$ cat src/rtl/ascon_pkg.sv
// Shared types and constants for the ASCON message input loader.
// Latency: n/a (package only).
// Backpressure: n/a (package only).
//
// Contents: loader state enum, rate/pad constants and a byte keep-mask helper
// used both when collecting partial words and when formatting the block.
package ascon_pkg;

    localparam int         ASCON_RATE_BYTES = 8;
    localparam logic [7:0] ASCON_PAD_BYTE   = 8'h80;

    typedef enum logic [1:0] {
        ST_IDLE  = 2'd0,
        ST_FILL  = 2'd1,
        ST_OUT   = 2'd2,
        ST_SPENT = 2'd3
    } ld_state_t;

    // Ones over the first nbytes bytes of a 64-bit block (byte 0 in [63:56]).
    // Any count of a full rate or more keeps the whole block.
    function automatic logic [63:0] byte_keep_mask(input logic [3:0] nbytes);
        if (nbytes >= 4'(ASCON_RATE_BYTES)) begin
            return '1;
        end
        return ~(64'hFFFF_FFFF_FFFF_FFFF >> {nbytes, 3'b000});
    endfunction

endpackage

$ cat src/rtl/ascon_pad_mask.sv
// Formats a raw rate block: zeroes bytes past nbytes, optionally inserts pad.
// Latency: combinational.
// Backpressure: none (pure function of its inputs).
//
// Ports:
//   raw_blk  in  64 : collected block, byte 0 in [63:56]
//   nbytes   in  4  : real message bytes, 0..8
//   out_blk  out 64 : masked (and, with ASCON_LOADER_PAD_EN, padded) block
// Macro ASCON_LOADER_PAD_EN: when defined, byte position nbytes carries the
// pad byte 0x80 (none when the block is full); otherwise the absorb datapath
// is expected to apply padding itself.
module ascon_pad_mask
    import ascon_pkg::*;
(
    input  logic [63:0] raw_blk,
    input  logic [3:0]  nbytes,
    output logic [63:0] out_blk
);

    logic [63:0] masked;

    assign masked = raw_blk & byte_keep_mask(nbytes);

`ifdef ASCON_LOADER_PAD_EN
    logic [63:0] pad_bits;

    always_comb begin
        pad_bits = '0;
        if (nbytes < 4'(ASCON_RATE_BYTES)) begin
            pad_bits = {ASCON_PAD_BYTE, 56'd0} >> {nbytes, 3'b000};
        end
    end

    assign out_blk = masked | pad_bits;
`else
    assign out_blk = masked;
`endif

endmodule

$ cat src/rtl/ascon_input_loader.sv
// ASCON message loader: turns a byte length plus 32-bit host words into 64-bit rate blocks.
// Latency: blk_valid one cycle after the last needed word handshake (or after load_data_in for an empty block).
// Backpressure: s_ready held high only while FILL still needs words; the host may stall without limit.
//
// Ports:
//   clk, rstn            : clock, asynchronous active-low reset
//   load_length, len_in  : capture message byte length and arm the loader
//   load_data_in         : request the next rate block
//   s_data/s_valid/s_ready : host word stream, byte 0 in [31:24]
//   blk_data/blk_valid/blk_bytes/blk_last : rate block, byte 0 in [63:56]
//   busy                 : FILL or OUT in progress
//   len_err              : sticky, block requested after the final block
// Macro ASCON_LOADER_PAD_EN: insert 0x80 pad byte inside the block.
module ascon_input_loader
    import ascon_pkg::*;
#(
    parameter int LEN_W = 16
) (
    input  logic             clk,
    input  logic             rstn,
    input  logic             load_length,
    input  logic [LEN_W-1:0] len_in,
    input  logic             load_data_in,
    input  logic [31:0]      s_data,
    input  logic             s_valid,
    output logic             s_ready,
    output logic [63:0]      blk_data,
    output logic             blk_valid,
    output logic [3:0]       blk_bytes,
    output logic             blk_last,
    output logic             busy,
    output logic             len_err
);

    ld_state_t        state;
    ld_state_t        state_nxt;
    logic [LEN_W-1:0] remaining;
    logic [63:0]      buf_q;
    logic [63:0]      buf_d;
    logic [3:0]       take_q;
    logic [3:0]       take_d;
    logic [1:0]       wneed_q;
    logic [1:0]       wneed_d;
    logic [1:0]       wcnt;
    logic [3:0]       out_take;
    logic [63:0]      keep;
    logic [63:0]      blk_fmt;
    logic             start_blk;
    logic             word_hs;
    logic             last_word;

    // A same-cycle load_length wins over load_data_in.
    assign start_blk = load_data_in && !load_length && (state == ST_IDLE);
    assign word_hs   = (state == ST_FILL) && s_valid;
    assign last_word = word_hs && ((wcnt + 2'd1) == wneed_q);
    assign keep      = byte_keep_mask(take_q);

    // Bytes this block will carry, evaluated against the current remaining.
    always_comb begin
        take_d = remaining[3:0];
        if (remaining >= LEN_W'(ASCON_RATE_BYTES)) begin
            take_d = 4'(ASCON_RATE_BYTES);
        end
        if (take_d == 4'd0) begin
            wneed_d = 2'd0;
        end else if (take_d <= 4'd4) begin
            wneed_d = 2'd1;
        end else begin
            wneed_d = 2'd2;
        end
    end

    // Block buffer update; partial words are masked as they arrive.
    always_comb begin
        buf_d = buf_q;
        if (load_length || start_blk) begin
            buf_d = '0;
        end else if (word_hs) begin
            if (wcnt == 2'd0) begin
                buf_d[63:32] = s_data & keep[63:32];
            end else begin
                buf_d[31:0]  = s_data & keep[31:0];
            end
        end
    end

    // An empty block goes to OUT straight from IDLE, before take_q is loaded.
    assign out_take = start_blk ? take_d : take_q;

    ascon_pad_mask u_pad_mask (
        .raw_blk (buf_d),
        .nbytes  (out_take),
        .out_blk (blk_fmt)
    );

    // FSM: state register
    always_ff @(posedge clk or negedge rstn) begin
        if (!rstn) begin
            state <= ST_SPENT;
        end else begin
            state <= state_nxt;
        end
    end

    // FSM: next state
    always_comb begin
        state_nxt = state;
        if (load_length) begin
            state_nxt = ST_IDLE;
        end else begin
            case (state)
                ST_IDLE: begin
                    if (load_data_in) begin
                        state_nxt = (wneed_d == 2'd0) ? ST_OUT : ST_FILL;
                    end
                end
                ST_FILL: begin
                    if (last_word) begin
                        state_nxt = ST_OUT;
                    end
                end
                ST_OUT: begin
                    state_nxt = (take_q < 4'(ASCON_RATE_BYTES)) ? ST_SPENT : ST_IDLE;
                end
                default: begin
                    state_nxt = ST_SPENT;
                end
            endcase
        end
    end

    // FSM: outputs (all decoded from the state register)
    always_comb begin
        s_ready   = (state == ST_FILL);
        blk_valid = (state == ST_OUT);
        busy      = (state == ST_FILL) || (state == ST_OUT);
    end

    // Datapath registers
    always_ff @(posedge clk or negedge rstn) begin
        if (!rstn) begin
            remaining <= '0;
            buf_q     <= '0;
            take_q    <= '0;
            wneed_q   <= '0;
            wcnt      <= '0;
            len_err   <= 1'b0;
            blk_data  <= '0;
            blk_bytes <= '0;
            blk_last  <= 1'b0;
        end else begin
            buf_q <= buf_d;
            if (load_length) begin
                remaining <= len_in;
                wcnt      <= '0;
                len_err   <= 1'b0;
            end else begin
                if (start_blk) begin
                    take_q  <= take_d;
                    wneed_q <= wneed_d;
                    wcnt    <= '0;
                end
                if (word_hs) begin
                    wcnt <= wcnt + 2'd1;
                end
                // take never exceeds remaining, so this cannot wrap.
                if (state == ST_OUT) begin
                    remaining <= remaining - LEN_W'(take_q);
                end
                if (load_data_in && (state == ST_SPENT)) begin
                    len_err <= 1'b1;
                end
            end
            // Block outputs are loaded on entry to OUT and then held.
            if (state_nxt == ST_OUT) begin
                blk_data  <= blk_fmt;
                blk_bytes <= out_take;
                blk_last  <= (out_take < 4'(ASCON_RATE_BYTES));
            end
        end
    end

endmodule

$ cat config.mk
export PLATFORM = ihp-sg13g2
export DESIGN_NAME = ascon_input_loader
export DESIGN_NICKNAME = d
export VERILOG_FILES = /design/src/rtl/ascon_pkg.sv /design/src/rtl/ascon_pad_mask.sv /design/src/rtl/ascon_input_loader.sv
export SDC_FILE = /design/constraint.sdc
export NUM_CORES = 1
export LEC_CHECK = 0
export BUFFER_PORTS_ARGS = -buffer_cell sg13g2_buf_2
export CELL_PAD_IN_SITES_DETAIL_PLACEMENT = 0
export CELL_PAD_IN_SITES_GLOBAL_PLACEMENT = 1
export CORE_MARGIN = 20
export CORE_UTILIZATION = 47
export CTS_BUF_LIST = sg13g2_buf_8
export DETAILED_ROUTE_END_ITERATION = 6
export GPL_TIMING_DRIVEN = 0
export PLACE_DENSITY = 0.8
export SLEW_MARGIN = 5
export SYNTH_ARGS = -nofsm -noshare
export SYNTH_HDL_FRONTEND = slang
export SYNTH_SLANG_ARGS = --single-unit
$ cat constraint.sdc
create_clock -name clk -period 1.9 [get_ports clk]
set_clock_uncertainty 0.15 [all_clocks]
set_input_delay 0.38 -clock clk [delete_from_list [all_inputs] [get_ports clk]]
set_output_delay 0.38 -clock clk [all_outputs]
set_load 0.01 [all_outputs]
$ cat ihp-sg13g2_excerpts/config.mk
# From ihp-sg13g2/config.mk (excerpt)
# A value set with ?= is a default, which the design's own settings replace.
export DONT_USE_CELLS += \
sg13g2_lgcp_1 \
sg13g2_sighold \
sg13g2_slgcp_1 \
sg13g2_dfrbp_2
export IO_PLACER_V ?= Metal2
export IO_PLACER_H ?= Metal3
export MIN_ROUTING_LAYER    ?= Metal2
export MAX_ROUTING_LAYER    ?= Metal5
$ cat ihp-sg13g2_excerpts/tech.lef
# From ihp-sg13g2/lef/sg13g2_tech.lef (excerpt)
LAYER Metal1
  TYPE ROUTING ;
  DIRECTION HORIZONTAL ;
  PITCH 0.42 ;
  WIDTH 0.16 ;
END Metal1
LAYER Metal2
  TYPE ROUTING ;
  DIRECTION VERTICAL ;
  PITCH 0.48 ;
  WIDTH 0.20 ;
END Metal2
LAYER Metal3
  TYPE ROUTING ;
  DIRECTION HORIZONTAL ;
  PITCH 0.42 ;
  WIDTH 0.20 ;
END Metal3
LAYER Metal4
  TYPE ROUTING ;
  DIRECTION VERTICAL ;
  PITCH 0.48 ;
  WIDTH 0.20 ;
END Metal4
LAYER Metal5
  TYPE ROUTING ;
  DIRECTION HORIZONTAL ;
  PITCH 0.42 ;
  WIDTH 0.20 ;
END Metal5
# From ihp-sg13g2/lef/sg13g2_stdcell.lef (excerpt)
SITE CoreSite
  CLASS CORE ;
  SIZE 0.48 BY 3.78 ;
END CoreSite
$ cat ihp-sg13g2_excerpts/setRC.tcl
# From ihp-sg13g2/setRC.tcl (excerpt)
# Resistance in kohm and capacitance in pF, per um of wire. Final timing uses extracted values instead.
set_layer_rc -layer Metal2 -resistance 2.53519E-03 -capacitance 1.69121E-04
set_layer_rc -layer Metal3 -resistance 1.54329E-03 -capacitance 1.82832E-04
set_layer_rc -layer Metal4 -resistance 6.31424E-04 -capacitance 1.66454E-04
set_layer_rc -layer Metal5 -resistance 6.84051E-04 -capacitance 8.57431E-05
set_wire_rc -signal -resistance 2.07259E-03 -capacitance 1.73072E-04
set_wire_rc -clock -resistance 2.48603E-03 -capacitance 1.44812E-04
$ cat ihp-sg13g2_excerpts/cells.lib
/* Parts of the Liberty data used for synthesis and timing (excerpt, values as in the source). It
   holds, for a selection of cell families, the type with the most instances after synthesis of run
   1. It also covers part of the worst setup path after synthesis of run 1. Delay tables are given
   for some arcs of that path. Of an arc's conditions, only those that set its delay on the path are
   kept. Everything else is left out. */
/* ihp-sg13g2/lib/sg13g2_stdcell_typ_1p20V_25C.lib */
library (sg13g2_stdcell_typ_1p20V_25C) {
  delay_model : table_lookup;
  capacitive_load_unit (1,pf);
  leakage_power_unit : "1pW";
  time_unit : "1ns";
  voltage_unit : "1V";
  input_threshold_pct_fall : 50;
  input_threshold_pct_rise : 50;
  nom_temperature : 25;
  nom_voltage : 1.2;
  output_threshold_pct_fall : 50;
  output_threshold_pct_rise : 50;
  slew_lower_threshold_pct_fall : 20;
  slew_lower_threshold_pct_rise : 20;
  slew_upper_threshold_pct_fall : 80;
  slew_upper_threshold_pct_rise : 80;
  operating_conditions (sg13g2_stdcell_typ_1p20V_25C) {
    process : 1;
    temperature : 25;
    voltage : 1.2;
  }
  lu_table_template (TIMING_DELAY_7x7ds1) {
    variable_1 : input_net_transition;
    variable_2 : total_output_net_capacitance;
  }
  cell (sg13g2_a21o_1) {
    area : 12.7008;
    pin (X) {
      direction : "output";
      function : "((A1*A2)+B1)";
      timing () {
        related_pin : "B1";
        timing_sense : positive_unate;
        timing_type : combinational;
        when : "(A1 * !A2)";
        cell_rise (TIMING_DELAY_7x7ds1) {
          index_1 ("0.0186, 0.0966, 0.174, 0.3294, 0.6408, 1.263, 2.5074");
          index_2 ("0.001, 0.0234, 0.039, 0.0648, 0.108, 0.18, 0.3");
          values ( \
            "0.0528939, 0.119182, 0.162454, 0.234033, 0.353477, 0.552233, 0.883901", \
            "0.0869486, 0.154797, 0.198204, 0.269648, 0.389098, 0.588219, 0.919637", \
            "0.1082, 0.178382, 0.221807, 0.293328, 0.412742, 0.611809, 0.94361", \
            "0.137853, 0.21279, 0.256154, 0.327663, 0.447181, 0.64617, 0.977618", \
            "0.178423, 0.263195, 0.306937, 0.377996, 0.497731, 0.696729, 1.02797", \
            "0.22932, 0.331993, 0.376173, 0.446838, 0.56613, 0.765371, 1.09687", \
            "0.294517, 0.42102, 0.470715, 0.5439, 0.663556, 0.86313, 1.19448" \
          );
        }
      }
    }
    pin (A1) {
      direction : "input";
      capacitance : 0.00271758;
      rise_capacitance : 0.00270998;
      fall_capacitance : 0.00272519;
    }
    pin (A2) {
      direction : "input";
      capacitance : 0.00280734;
      rise_capacitance : 0.00285139;
      fall_capacitance : 0.00276328;
    }
    pin (B1) {
      direction : "input";
      capacitance : 0.00263163;
      rise_capacitance : 0.00269596;
      fall_capacitance : 0.00256731;
    }
  }
  cell (sg13g2_dfrbpq_1) {
    area : 48.9888;
    cell_leakage_power : 510.516;
    pin (Q) {
      direction : "output";
      function : "IQ";
    }
    pin (CLK) {
      direction : "input";
      capacitance : 0.00276968;
      rise_capacitance : 0.00296935;
      fall_capacitance : 0.00253673;
    }
    pin (D) {
      direction : "input";
      capacitance : 0.00141962;
      rise_capacitance : 0.00140953;
      fall_capacitance : 0.00142972;
    }
    pin (RESET_B) {
      direction : "input";
      capacitance : 0.00508666;
      rise_capacitance : 0.00509659;
      fall_capacitance : 0.00507838;
    }
    ff (IQ,IQN) {
      clear : "RESET_B'";
      clocked_on : "CLK";
      next_state : "D";
    }
  }
  cell (sg13g2_nand2_1) {
    area : 7.2576;
    cell_leakage_power : 81.2456;
    pin (Y) {
      direction : "output";
      function : "!(A*B)";
    }
    pin (A) {
      direction : "input";
      capacitance : 0.00288593;
      rise_capacitance : 0.00292764;
      fall_capacitance : 0.00284422;
    }
    pin (B) {
      direction : "input";
      capacitance : 0.00297812;
      rise_capacitance : 0.00309603;
      fall_capacitance : 0.0028602;
    }
  }
  cell (sg13g2_nor2_1) {
    area : 7.2576;
    cell_leakage_power : 82.9235;
    pin (Y) {
      direction : "output";
      function : "!(A+B)";
    }
    pin (A) {
      direction : "input";
      capacitance : 0.00304068;
      rise_capacitance : 0.00301218;
      fall_capacitance : 0.00306918;
    }
    pin (B) {
      direction : "input";
      capacitance : 0.00291906;
      rise_capacitance : 0.00299277;
      fall_capacitance : 0.00284534;
    }
  }
  cell (sg13g2_nor2_2) {
    area : 10.8864;
    pin (Y) {
      direction : "output";
      function : "!(A+B)";
      timing () {
        related_pin : "B";
        timing_sense : negative_unate;
        timing_type : combinational;
        cell_rise (TIMING_DELAY_7x7ds1) {
          index_1 ("0.0186, 0.0966, 0.174, 0.3294, 0.6408, 1.263, 2.5074");
          index_2 ("0.001, 0.0234, 0.039, 0.0648, 0.108, 0.18, 0.3");
          values ( \
            "0.0310609, 0.0993172, 0.144975, 0.219761, 0.344584, 0.552478, 0.899323", \
            "0.0515849, 0.133242, 0.179925, 0.255235, 0.380412, 0.588677, 0.935714", \
            "0.062146, 0.161613, 0.212425, 0.289809, 0.415365, 0.623506, 0.970105", \
            "0.0767924, 0.204997, 0.266687, 0.354271, 0.486423, 0.696637, 1.04305", \
            "0.0960221, 0.26652, 0.346924, 0.456857, 0.612191, 0.839146, 1.19266", \
            "0.121341, 0.34647, 0.454533, 0.599503, 0.797765, 1.07213, 1.46405", \
            "0.153764, 0.45101, 0.594452, 0.790402, 1.05603, 1.41106, 1.90204" \
          );
        }
      }
    }
    pin (A) {
      direction : "input";
      capacitance : 0.00580332;
      rise_capacitance : 0.0057576;
      fall_capacitance : 0.00584904;
    }
    pin (B) {
      direction : "input";
      capacitance : 0.00560432;
      rise_capacitance : 0.00575112;
      fall_capacitance : 0.00545751;
    }
  }
  cell (sg13g2_o21ai_1) {
    area : 9.072;
    cell_leakage_power : 126.64;
    pin (Y) {
      direction : "output";
      function : "!((A1+A2)*B1)";
    }
    pin (A1) {
      direction : "input";
      capacitance : 0.00337155;
      rise_capacitance : 0.00346418;
      fall_capacitance : 0.00327892;
    }
    pin (A2) {
      direction : "input";
      capacitance : 0.0033406;
      rise_capacitance : 0.00352754;
      fall_capacitance : 0.00315366;
    }
    pin (B1) {
      direction : "input";
      capacitance : 0.00320963;
      rise_capacitance : 0.00329962;
      fall_capacitance : 0.00311964;
    }
  }
}
; Cells and area after synthesis of run 1, for the excerpt's cell types
[synth_cell_usage]
columns = cell, n, area_um2
row1 = dfrbpq_1, 160, 7838.2
row2 = nand2_1, 68, 493.5
row3 = nor2_1, 65, 471.7
row4 = o21ai_1, 60, 544.3
row5 = a21o_1, 39, 495.3
row6 = nor2_2, 1, 10.9
row7 = other types (25), 358, 3923.1
row8 = all cells, 751, 13777.1

; Worst setup path after synthesis of run 1, arc by arc
; OpenSTA, ideal clock, no wires.
[synth_path_start]
path_kind = in2reg
port_arrival_ns = 0.3800
[synth_arcs]
columns = cell, arc, edges, in_slew_ns, fanout, load_pF, cell_delay_ns
row1 = nand3_1, A->Y, rise->fall, 0.0000, 1, 0.0026, 0.0472
row2 = buf_2, A->X, fall->fall, 0.0472, 6, 0.0191, 0.0988
row3 = nor2_2, B->Y, fall->rise, 0.0426, 9, 0.0281, 0.1236
row4 = nand4_1, D->Y, rise->fall, 0.1343, 3, 0.0082, 0.1764
row5 = and2_1, B->X, fall->fall, 0.1370, 1, 0.0036, 0.1163
row6 = buf_4, A->X, fall->fall, 0.0261, 9, 0.0458, 0.0971
row7 = buf_8, A->X, fall->fall, 0.0491, 10, 0.0564, 0.0972
row8 = nor4_2, C->Y, fall->rise, 0.0373, 1, 0.0027, 0.1074
row9 = a21o_1, B1->X, rise->rise, 0.1149, 1, 0.0014, 0.0932
[synth_capture]
t_arrival_ns = 1.3373
required_ns = 1.6332
path_slack_ns = 0.2960

==> impl_metrics.json, run 1 <==
{
  "outcome": "finished, violations left",
  "violations": "max-fanout violations",
  "syn-num-nets": 804,
  "worstSetupPathType": "flop to flop",
  "netlist_top_cells_count": "dfrbpq_1 (160), nand2_1 (68), nor2_1 (65)",
  "synth.top_cell.area_share_pct": 56.9,
  "fmax_mhz": 533,
  "grt_pass1_vias": 7100,
  "drv_slew": 0,
  "hold_class": "input pin to flop",
  "synth.cell_area_um2": 13800,
  "worstPathRequired_ps": 1930,
  "crit_chain": "nor4_2, buf_1, and4_1, buf_8, nand4_1, and2_2, buf_8, buf_16, buf_8, buf_16, buf_8, buf_8, a21o_1",
  "yosys.cell_count.top_type": "dfrbpq_1",
  "detail_route.vias_per_cell": 6.30,
  "yosysWarnings": 1,
  "synth_comb_area_leader": "simple AND/OR/NAND/NOR gates",
  "grt-ovfl-total": 0,
  "tightest_slew_ps": 383,
  "root_buffer": "buf_8",
  "yosys.area_share.simple_pct": 20.8,
  "crit_fanout": 8,
  "routed_wl_um": 32100,
  "utilization_pct": 61.3,
  "grt_max_degree": 17,
  "peakVddDrop_v": 0.00641,
  "rsz0062_at_grt": "true",
  "cp-start-kind": "flop",
  "path_buf_inv": 8,
  "ys.flop_type": "dfrbpq_1",
  "rows": 44,
  "vias": 6530,
  "numPortBuffers": 124,
  "crit_family": "buffers and inverters",
  "clk_pin_slew_ps": 30,
  "synthMuxAreaShare_pct": 0.395,
  "area_delta_synth_final_pct": 26.5,
  "clkLatencyLatePin_ps": 300,
  "insertedDiodeCount": 0,
  "relSlewSlack_pct": 84.7,
  "post-route-period-util_pct": 98.7,
  "synthTopCellsByArea": "dfrbpq_1 (57%), nor4_2 (5.4%), o21ai_1 (4.0%), a21o_1 (3.6%), nand2_1 (3.6%)",
  "die_x_um": 211,
  "ios": 126,
  "period_needed_ps": 1870,
  "ys_seq_elements": 160,
  "ys_seq_area_share_pct": 56.9,
  "hold_ws_ps": 88.2,
  "netlist_instances": 751,
  "drv_fanout": 1,
  "drt_pass1_iterations": 4,
  "dp_hpwl_um": 24900,
  "cts_buffers": 49,
  "tap_cells": 0,
  "core_region_area_um2": 28400,
  "arrival_ps": 1910,
  "layout.cells.non_filler": 1037,
  "start_util_pct": 48.5,
  "hold_violations": 0,
  "synth_compound_area_share_pct": 13.9,
  "dr.first_iter.drc_count": 348,
  "track_usage_pct": 9.54,
  "final_antenna_net_count": 0,
  "setup_viol": 0,
  "hold_buffers": 0,
  "grt_antenna_before_repair": 0,
  "worst_setup_path_end_kind": "flop",
  "power_density_nw_per_um2": 473,
  "crit_top_cell": "buf_8",
  "slowest_stage": "dfrbpq_2",
  "dieArea_um2": 44600,
  "drv_cap": 0,
  "power.leakage_nw": 803,
  "drive_gt1_share_pct": 27.3,
  "gp_congestion": 0.534,
  "final_nets": 1092,
  "cts.sinks": 160,
  "grt_pass1_wl_um": 49000,
  "avgRoutedWirePerCell_um": 30.9,
  "fill_cells": 1461,
  "clockBufferDepth": 3,
  "cts_tree": "built",
  "yosysTopAreaCell": "dfrbpq_1",
  "numPlacedInstances": 955,
  "syn_area_per_cell_um2": 18.3,
  "slowest_delay_ps": 190,
  "synth_xor_area_share_pct": 1.79,
  "drc": 0,
  "die_h_um": 211,
  "synthDistinctLibCells": 31,
  "htree_levels": 5
}
worst register-to-register path, delay by kind of cell, from the launching register on:
family / cells / stage delay (ps)
buffers and inverters: 8 / 670
flip-flops: 1 / 190
AND/OR/NAND/NOR: 4 / 630
AO/OA/AOI/OAI: 1 / 120
path summary, 6_finish.rpt:
check	start	endpoint	slack, ps	cells past startpoint
setup reg to reg	remaining[12]	blk_data[24]	30	13
hold reg to reg	blk_data[41]	blk_data[41]	140	2
hold / removal	len_in[10]	remaining[10]	90	3
setup / recovery	remaining[12]	blk_data[24]	30	13
min in group asynchronous	rstn	wneed_q[0]	320	2
max in group asynchronous	rstn	blk_data[37]	440	5
report_power, final:
group	total (W)	switching [W]	internal [W]
logic	0.000554	0.000325	0.000229
clock network	0.00290	0.00101	0.00188
registers	0.00479	0.0000578	0.00473
cells in the final DEF (no fill, tap or decap), types with 5 or more instances in the layout:
cell and instances:
nor2b_1 8, a22oi_1 39, nand2_1 67, nand4_1 7
nand2b_1 8, nor2_2 5, xnor2_1 7, and3_1 9
a21oi_1 43, buf_8 66, nand3_1 52, buf_4 6
dfrbpq_1 157, inv_1 34, nor2_1 61, buf_2 155
a21o_1 39, or3_1 10, o21ai_1 60, nor4_2 34
xor2_1 10, buf_1 120, buf_16 8
registers in the layout, summed over array words and instances, names as in the netlist:
| signal | count |
|---|---|
| remaining | 16 |
| blk_data | 64 |
| take_q | 4 |
| len_err | 1 |
| state | 2 |
| wcnt | 2 |
| blk_bytes | 4 |
| wneed_q | 2 |
| blk_last | 1 |
| buf_q | 64 |
area by class of cell:
| cell class | count | area [um^2] | share of cell area [%] |
|---|---|---|---|
| Buffer | 68 | 757 | 4.34 |
| Inverter | 34 | 185 | 1.06 |
| Sequential cell | 160 | 7840 | 45.0 |
| Multi-Input combinational cell | 488 | 5110 | 29.3 |
| Timing Repair Buffer | 238 | 2370 | 13.6 |
| Clock buffer | 49 | 1160 | 6.63 |
per-layer routing:
layer | track usage [%] | vias up | wire (um)
Metal5 | 0 | - | 18
Metal4 | 0.0496 | 2 | 786
Metal3 | 15.8 | 137 | 14600
Metal2 | 23.2 | 3075 | 16700
Metal1 | - | 3316 | -
cells by family (layout without fill, tap and decap cells):
| family | count (synthesis) | in the layout |
|---|---|---|
| AOI/OAI and AO/OA | 186 | 186 |
| xor gates and xnor gates | 17 | 17 |
| buffers and inverters | 103 | 389 |
| DFF | 160 | 160 |
| muxes | 3 | 3 |
| and+or+nand+nor | 282 | 282 |
through the flow:
step / power [W] / setup TNS, ps / setup WS, ps / instance area, um^2
finish: 0.00824 / 0 / 25.2 / 17400
global route: 0.00847 / -3370 / -113 / 17400
CTS: 0.00825 / 0 / 7.35 / 17000
detailed placement: 0.00534 / -28850 / -602 / 15500
global placement: 0.00531 / -117520 / -801 / 14900
floorplan: 0.00505 / 0 / 296 / 13800
repair_timing:
action	4_1_cts	5_1_grt
setup buffers	23	15
pin swaps	6	27
endpoints found under the setup margin	93	94
gates resized for setup	34	47
(Power assumes the default switching activity.)
==> run 2: changes to the inputs <==
- BUFFER_PORTS_ARGS: -buffer_cell sg13g2_buf_2 -> -buffer_cell sg13g2_buf_1
==> run 2 against run 1 <==
Compared with the run above: the run still ends with max-fanout violations unresolved; global-route usage about the same; sequential power about the same; combinational power down 8.3%; via count down 0.18%; die area unchanged; sequential share of layout area up 1.4 points; critical path type unchanged; critical endpoint is now blk_data[47]; largest cell class unchanged.
==> impl_metrics.json, run 2 (synthesis results as in run 1) <==
{
  "outcome": "finished, violations left",
  "violations": "max-fanout violations",
  "design_area_um2": 16900,
  "avgRoutedWirePerCell_um": 31.3,
  "grt_max_degree": 17,
  "routed_wl_um": 32000,
  "p_comb_share_pct": 6.2,
  "power.leakage_nw": 822,
  "die_h_um": 211,
  "area_delta_synth_final_pct": 22.7,
  "worstSetupPathType": "flop to flop",
  "grt-ovfl-total": 0,
  "slowest_delay_ps": 210,
  "cts.sinks": 160,
  "multi_input_area_um2": 5110,
  "crit_start": "remaining[12]",
  "grt_pass1_wl_um": 49000,
  "pwr-share-clk_pct": 35.3,
  "period_needed_ps": 1820,
  "crit_top_cell": "buf_8",
  "final_nets": 1077,
  "fmax_mhz": 550,
  "intPower_w": 0.00680,
  "path_buf_inv": 4,
  "start_util_pct": 48.5,
  "final_cell_mix": "buf_1 (233), dfrbpq_1 (157), nand2_1 (67)",
  "core_region_area_um2": 28400,
  "worstPathRequired_ps": 1930,
  "root_buffer": "buf_8",
  "dr.first_iter.drc_count": 372,
  "htree_levels": 5,
  "tightest_slew_ps": 368,
  "rows": 44,
  "drt_pass1_iterations": 4,
  "reg_top3": "blk_data (64), buf_q (64), remaining (16)",
  "r2r-start": "remaining[12]",
  "hold_class": "input pin to flop",
  "final_antenna_net_count": 0,
  "final_common_cell": "buf_1",
  "drv_slew": 0,
  "cts_buffers": 49,
  "relSlewSlack_pct": 85.3,
  "utilization_pct": 59.5,
  "p_sw_w": 0.00139,
  "dieArea_um2": 44600,
  "register_area_um2": 7840,
  "dp_hpwl_um": 25200,
  "post-route-period-util_pct": 95.7,
  "metal4_length_um": 859,
  "p_sw_share_pct": 17.0,
  "drive_gt1_share_pct": 15.0,
  "insertedDiodeCount": 0,
  "gp_congestion": 0.537,
  "p_seq_share_pct": 58.4,
  "crit_fanout": 8,
  "power_density_nw_per_um2": 484,
  "detail_route.vias_per_cell": 6.38,
  "setup_viol": 0,
  "slowest_stage": "and4_1",
  "cp-start-kind": "flop",
  "tap_cells": 0,
  "grt_pass1_vias": 7006,
  "crit_family": "buffers and inverters",
  "hold_path.startpoint": "len_in[10]",
  "clkLatencyLatePin_ps": 300,
  "wl_metal3_um": 14600,
  "drc": 0,
  "arrival_ps": 1850,
  "die_x_um": 211,
  "clk_pin_slew_ps": 30,
  "peakVddDrop_v": 0.0150,
  "fill_cells": 1483,
  "drv_fanout": 1,
  "worst_setup_path_end_kind": "flop",
  "vias": 6518,
  "drv_cap": 0,
  "placed_area_um2": 15300,
  "numPortBuffers": 124,
  "wl_metal2_um": 16500,
  "track_usage_pct": 9.57,
  "clockBufferDepth": 3,
  "grt_antenna_before_repair": 0,
  "crit_chain": "nor4_2, and4_1, buf_8, and2_1, buf_4, a21oi_2, buf_8, a221oi_1, buf_2, o21ai_1",
  "cts_tree": "built",
  "hold_violations": 0,
  "ios": 126,
  "fin_tns_setup_ps": 0
}
## run 2: cell types whose count changed in the layout (fill, tap and decap cells not counted), moves of 4 or more
cell and change:
buf_2 -126, buf_1 +113, buf_16 -5, buf_4 +4
## run 2: path summary, 6_finish.rpt
| kind | end | slack [ps] | cells after the start |
|---|---|---|---|
| hold reg to reg | blk_data[41] | 130 | 2 |
| setup reg to reg | blk_data[47] | 80 | 10 |
| hold / removal | remaining[10] | 90 | 3 |
| max in group asynchronous | remaining[13] | 410 | 5 |
| setup / recovery | blk_data[47] | 80 | 10 |
| min in group asynchronous | wneed_q[1] | 330 | 2 |
## run 2: power by group through the flow
stage | logic [W] | clock network, W | registers, W
after floorplan | 0.000218 | 0 | 0.00483
after global placement | 0.000443 | 0 | 0.00486
after detailed placement | 0.000489 | 0 | 0.00482
after CTS | 0.000505 | 0.00291 | 0.00478
after global routing | 0.000563 | 0.00305 | 0.00480
final | 0.000508 | 0.00289 | 0.00478
## run 2: area by class of cell
cell class / count / area share, %
plain buffers: 68 / 4.31
clock buffers: 49 / 6.84
inverters: 34 / 1.09
multi-input cells: 488 / 30.2
flip-flops and latches: 160 / 46.4
repair buffers: 223 / 11.1
## run 2: what timing repair did
item,in CTS,in global routing
endpoints found under the setup margin,102,106
hold buffers,0,0
cloned,0,0
resized for setup,36,34
setup buffers,10,10
pin swaps,7,13
## run 2: worst register-to-register path, stage delays in order (launching register included)
cell and delay (ps):
dfrbpq_2 190, nor4_2 170, and4_1 210, buf_8 90, and2_1 80, buf_4 110, a21oi_2 90, buf_8 100
a221oi_1 210, buf_2 210, o21ai_1 80
## run 2: metrics by stage
stage / hold WS [ps] / power [W] / worst slack, ps / cells
after global placement: 121 / 0.00530 / -2540 / 875
after floorplan: 128 / 0.00505 / 296 / 751
after detailed placement: 126 / 0.00531 / -638 / 955
after CTS: 63.8 / 0.00820 / 3.29 / 1014
final: 87.0 / 0.00819 / 81.8 / 1022
after global routing: 63.0 / 0.00841 / -2.56 / 1022
## run 2: routing by layer
metal | global-route usage, % | share of wire [%] | vias up
Metal5 | 0 | 0 | -
Metal4 | 0.0198 | 2.7 | 0
Metal3 | 15.5 | 46 | 131
Metal2 | 23.6 | 52 | 3091
Metal1 | - | - | 3296
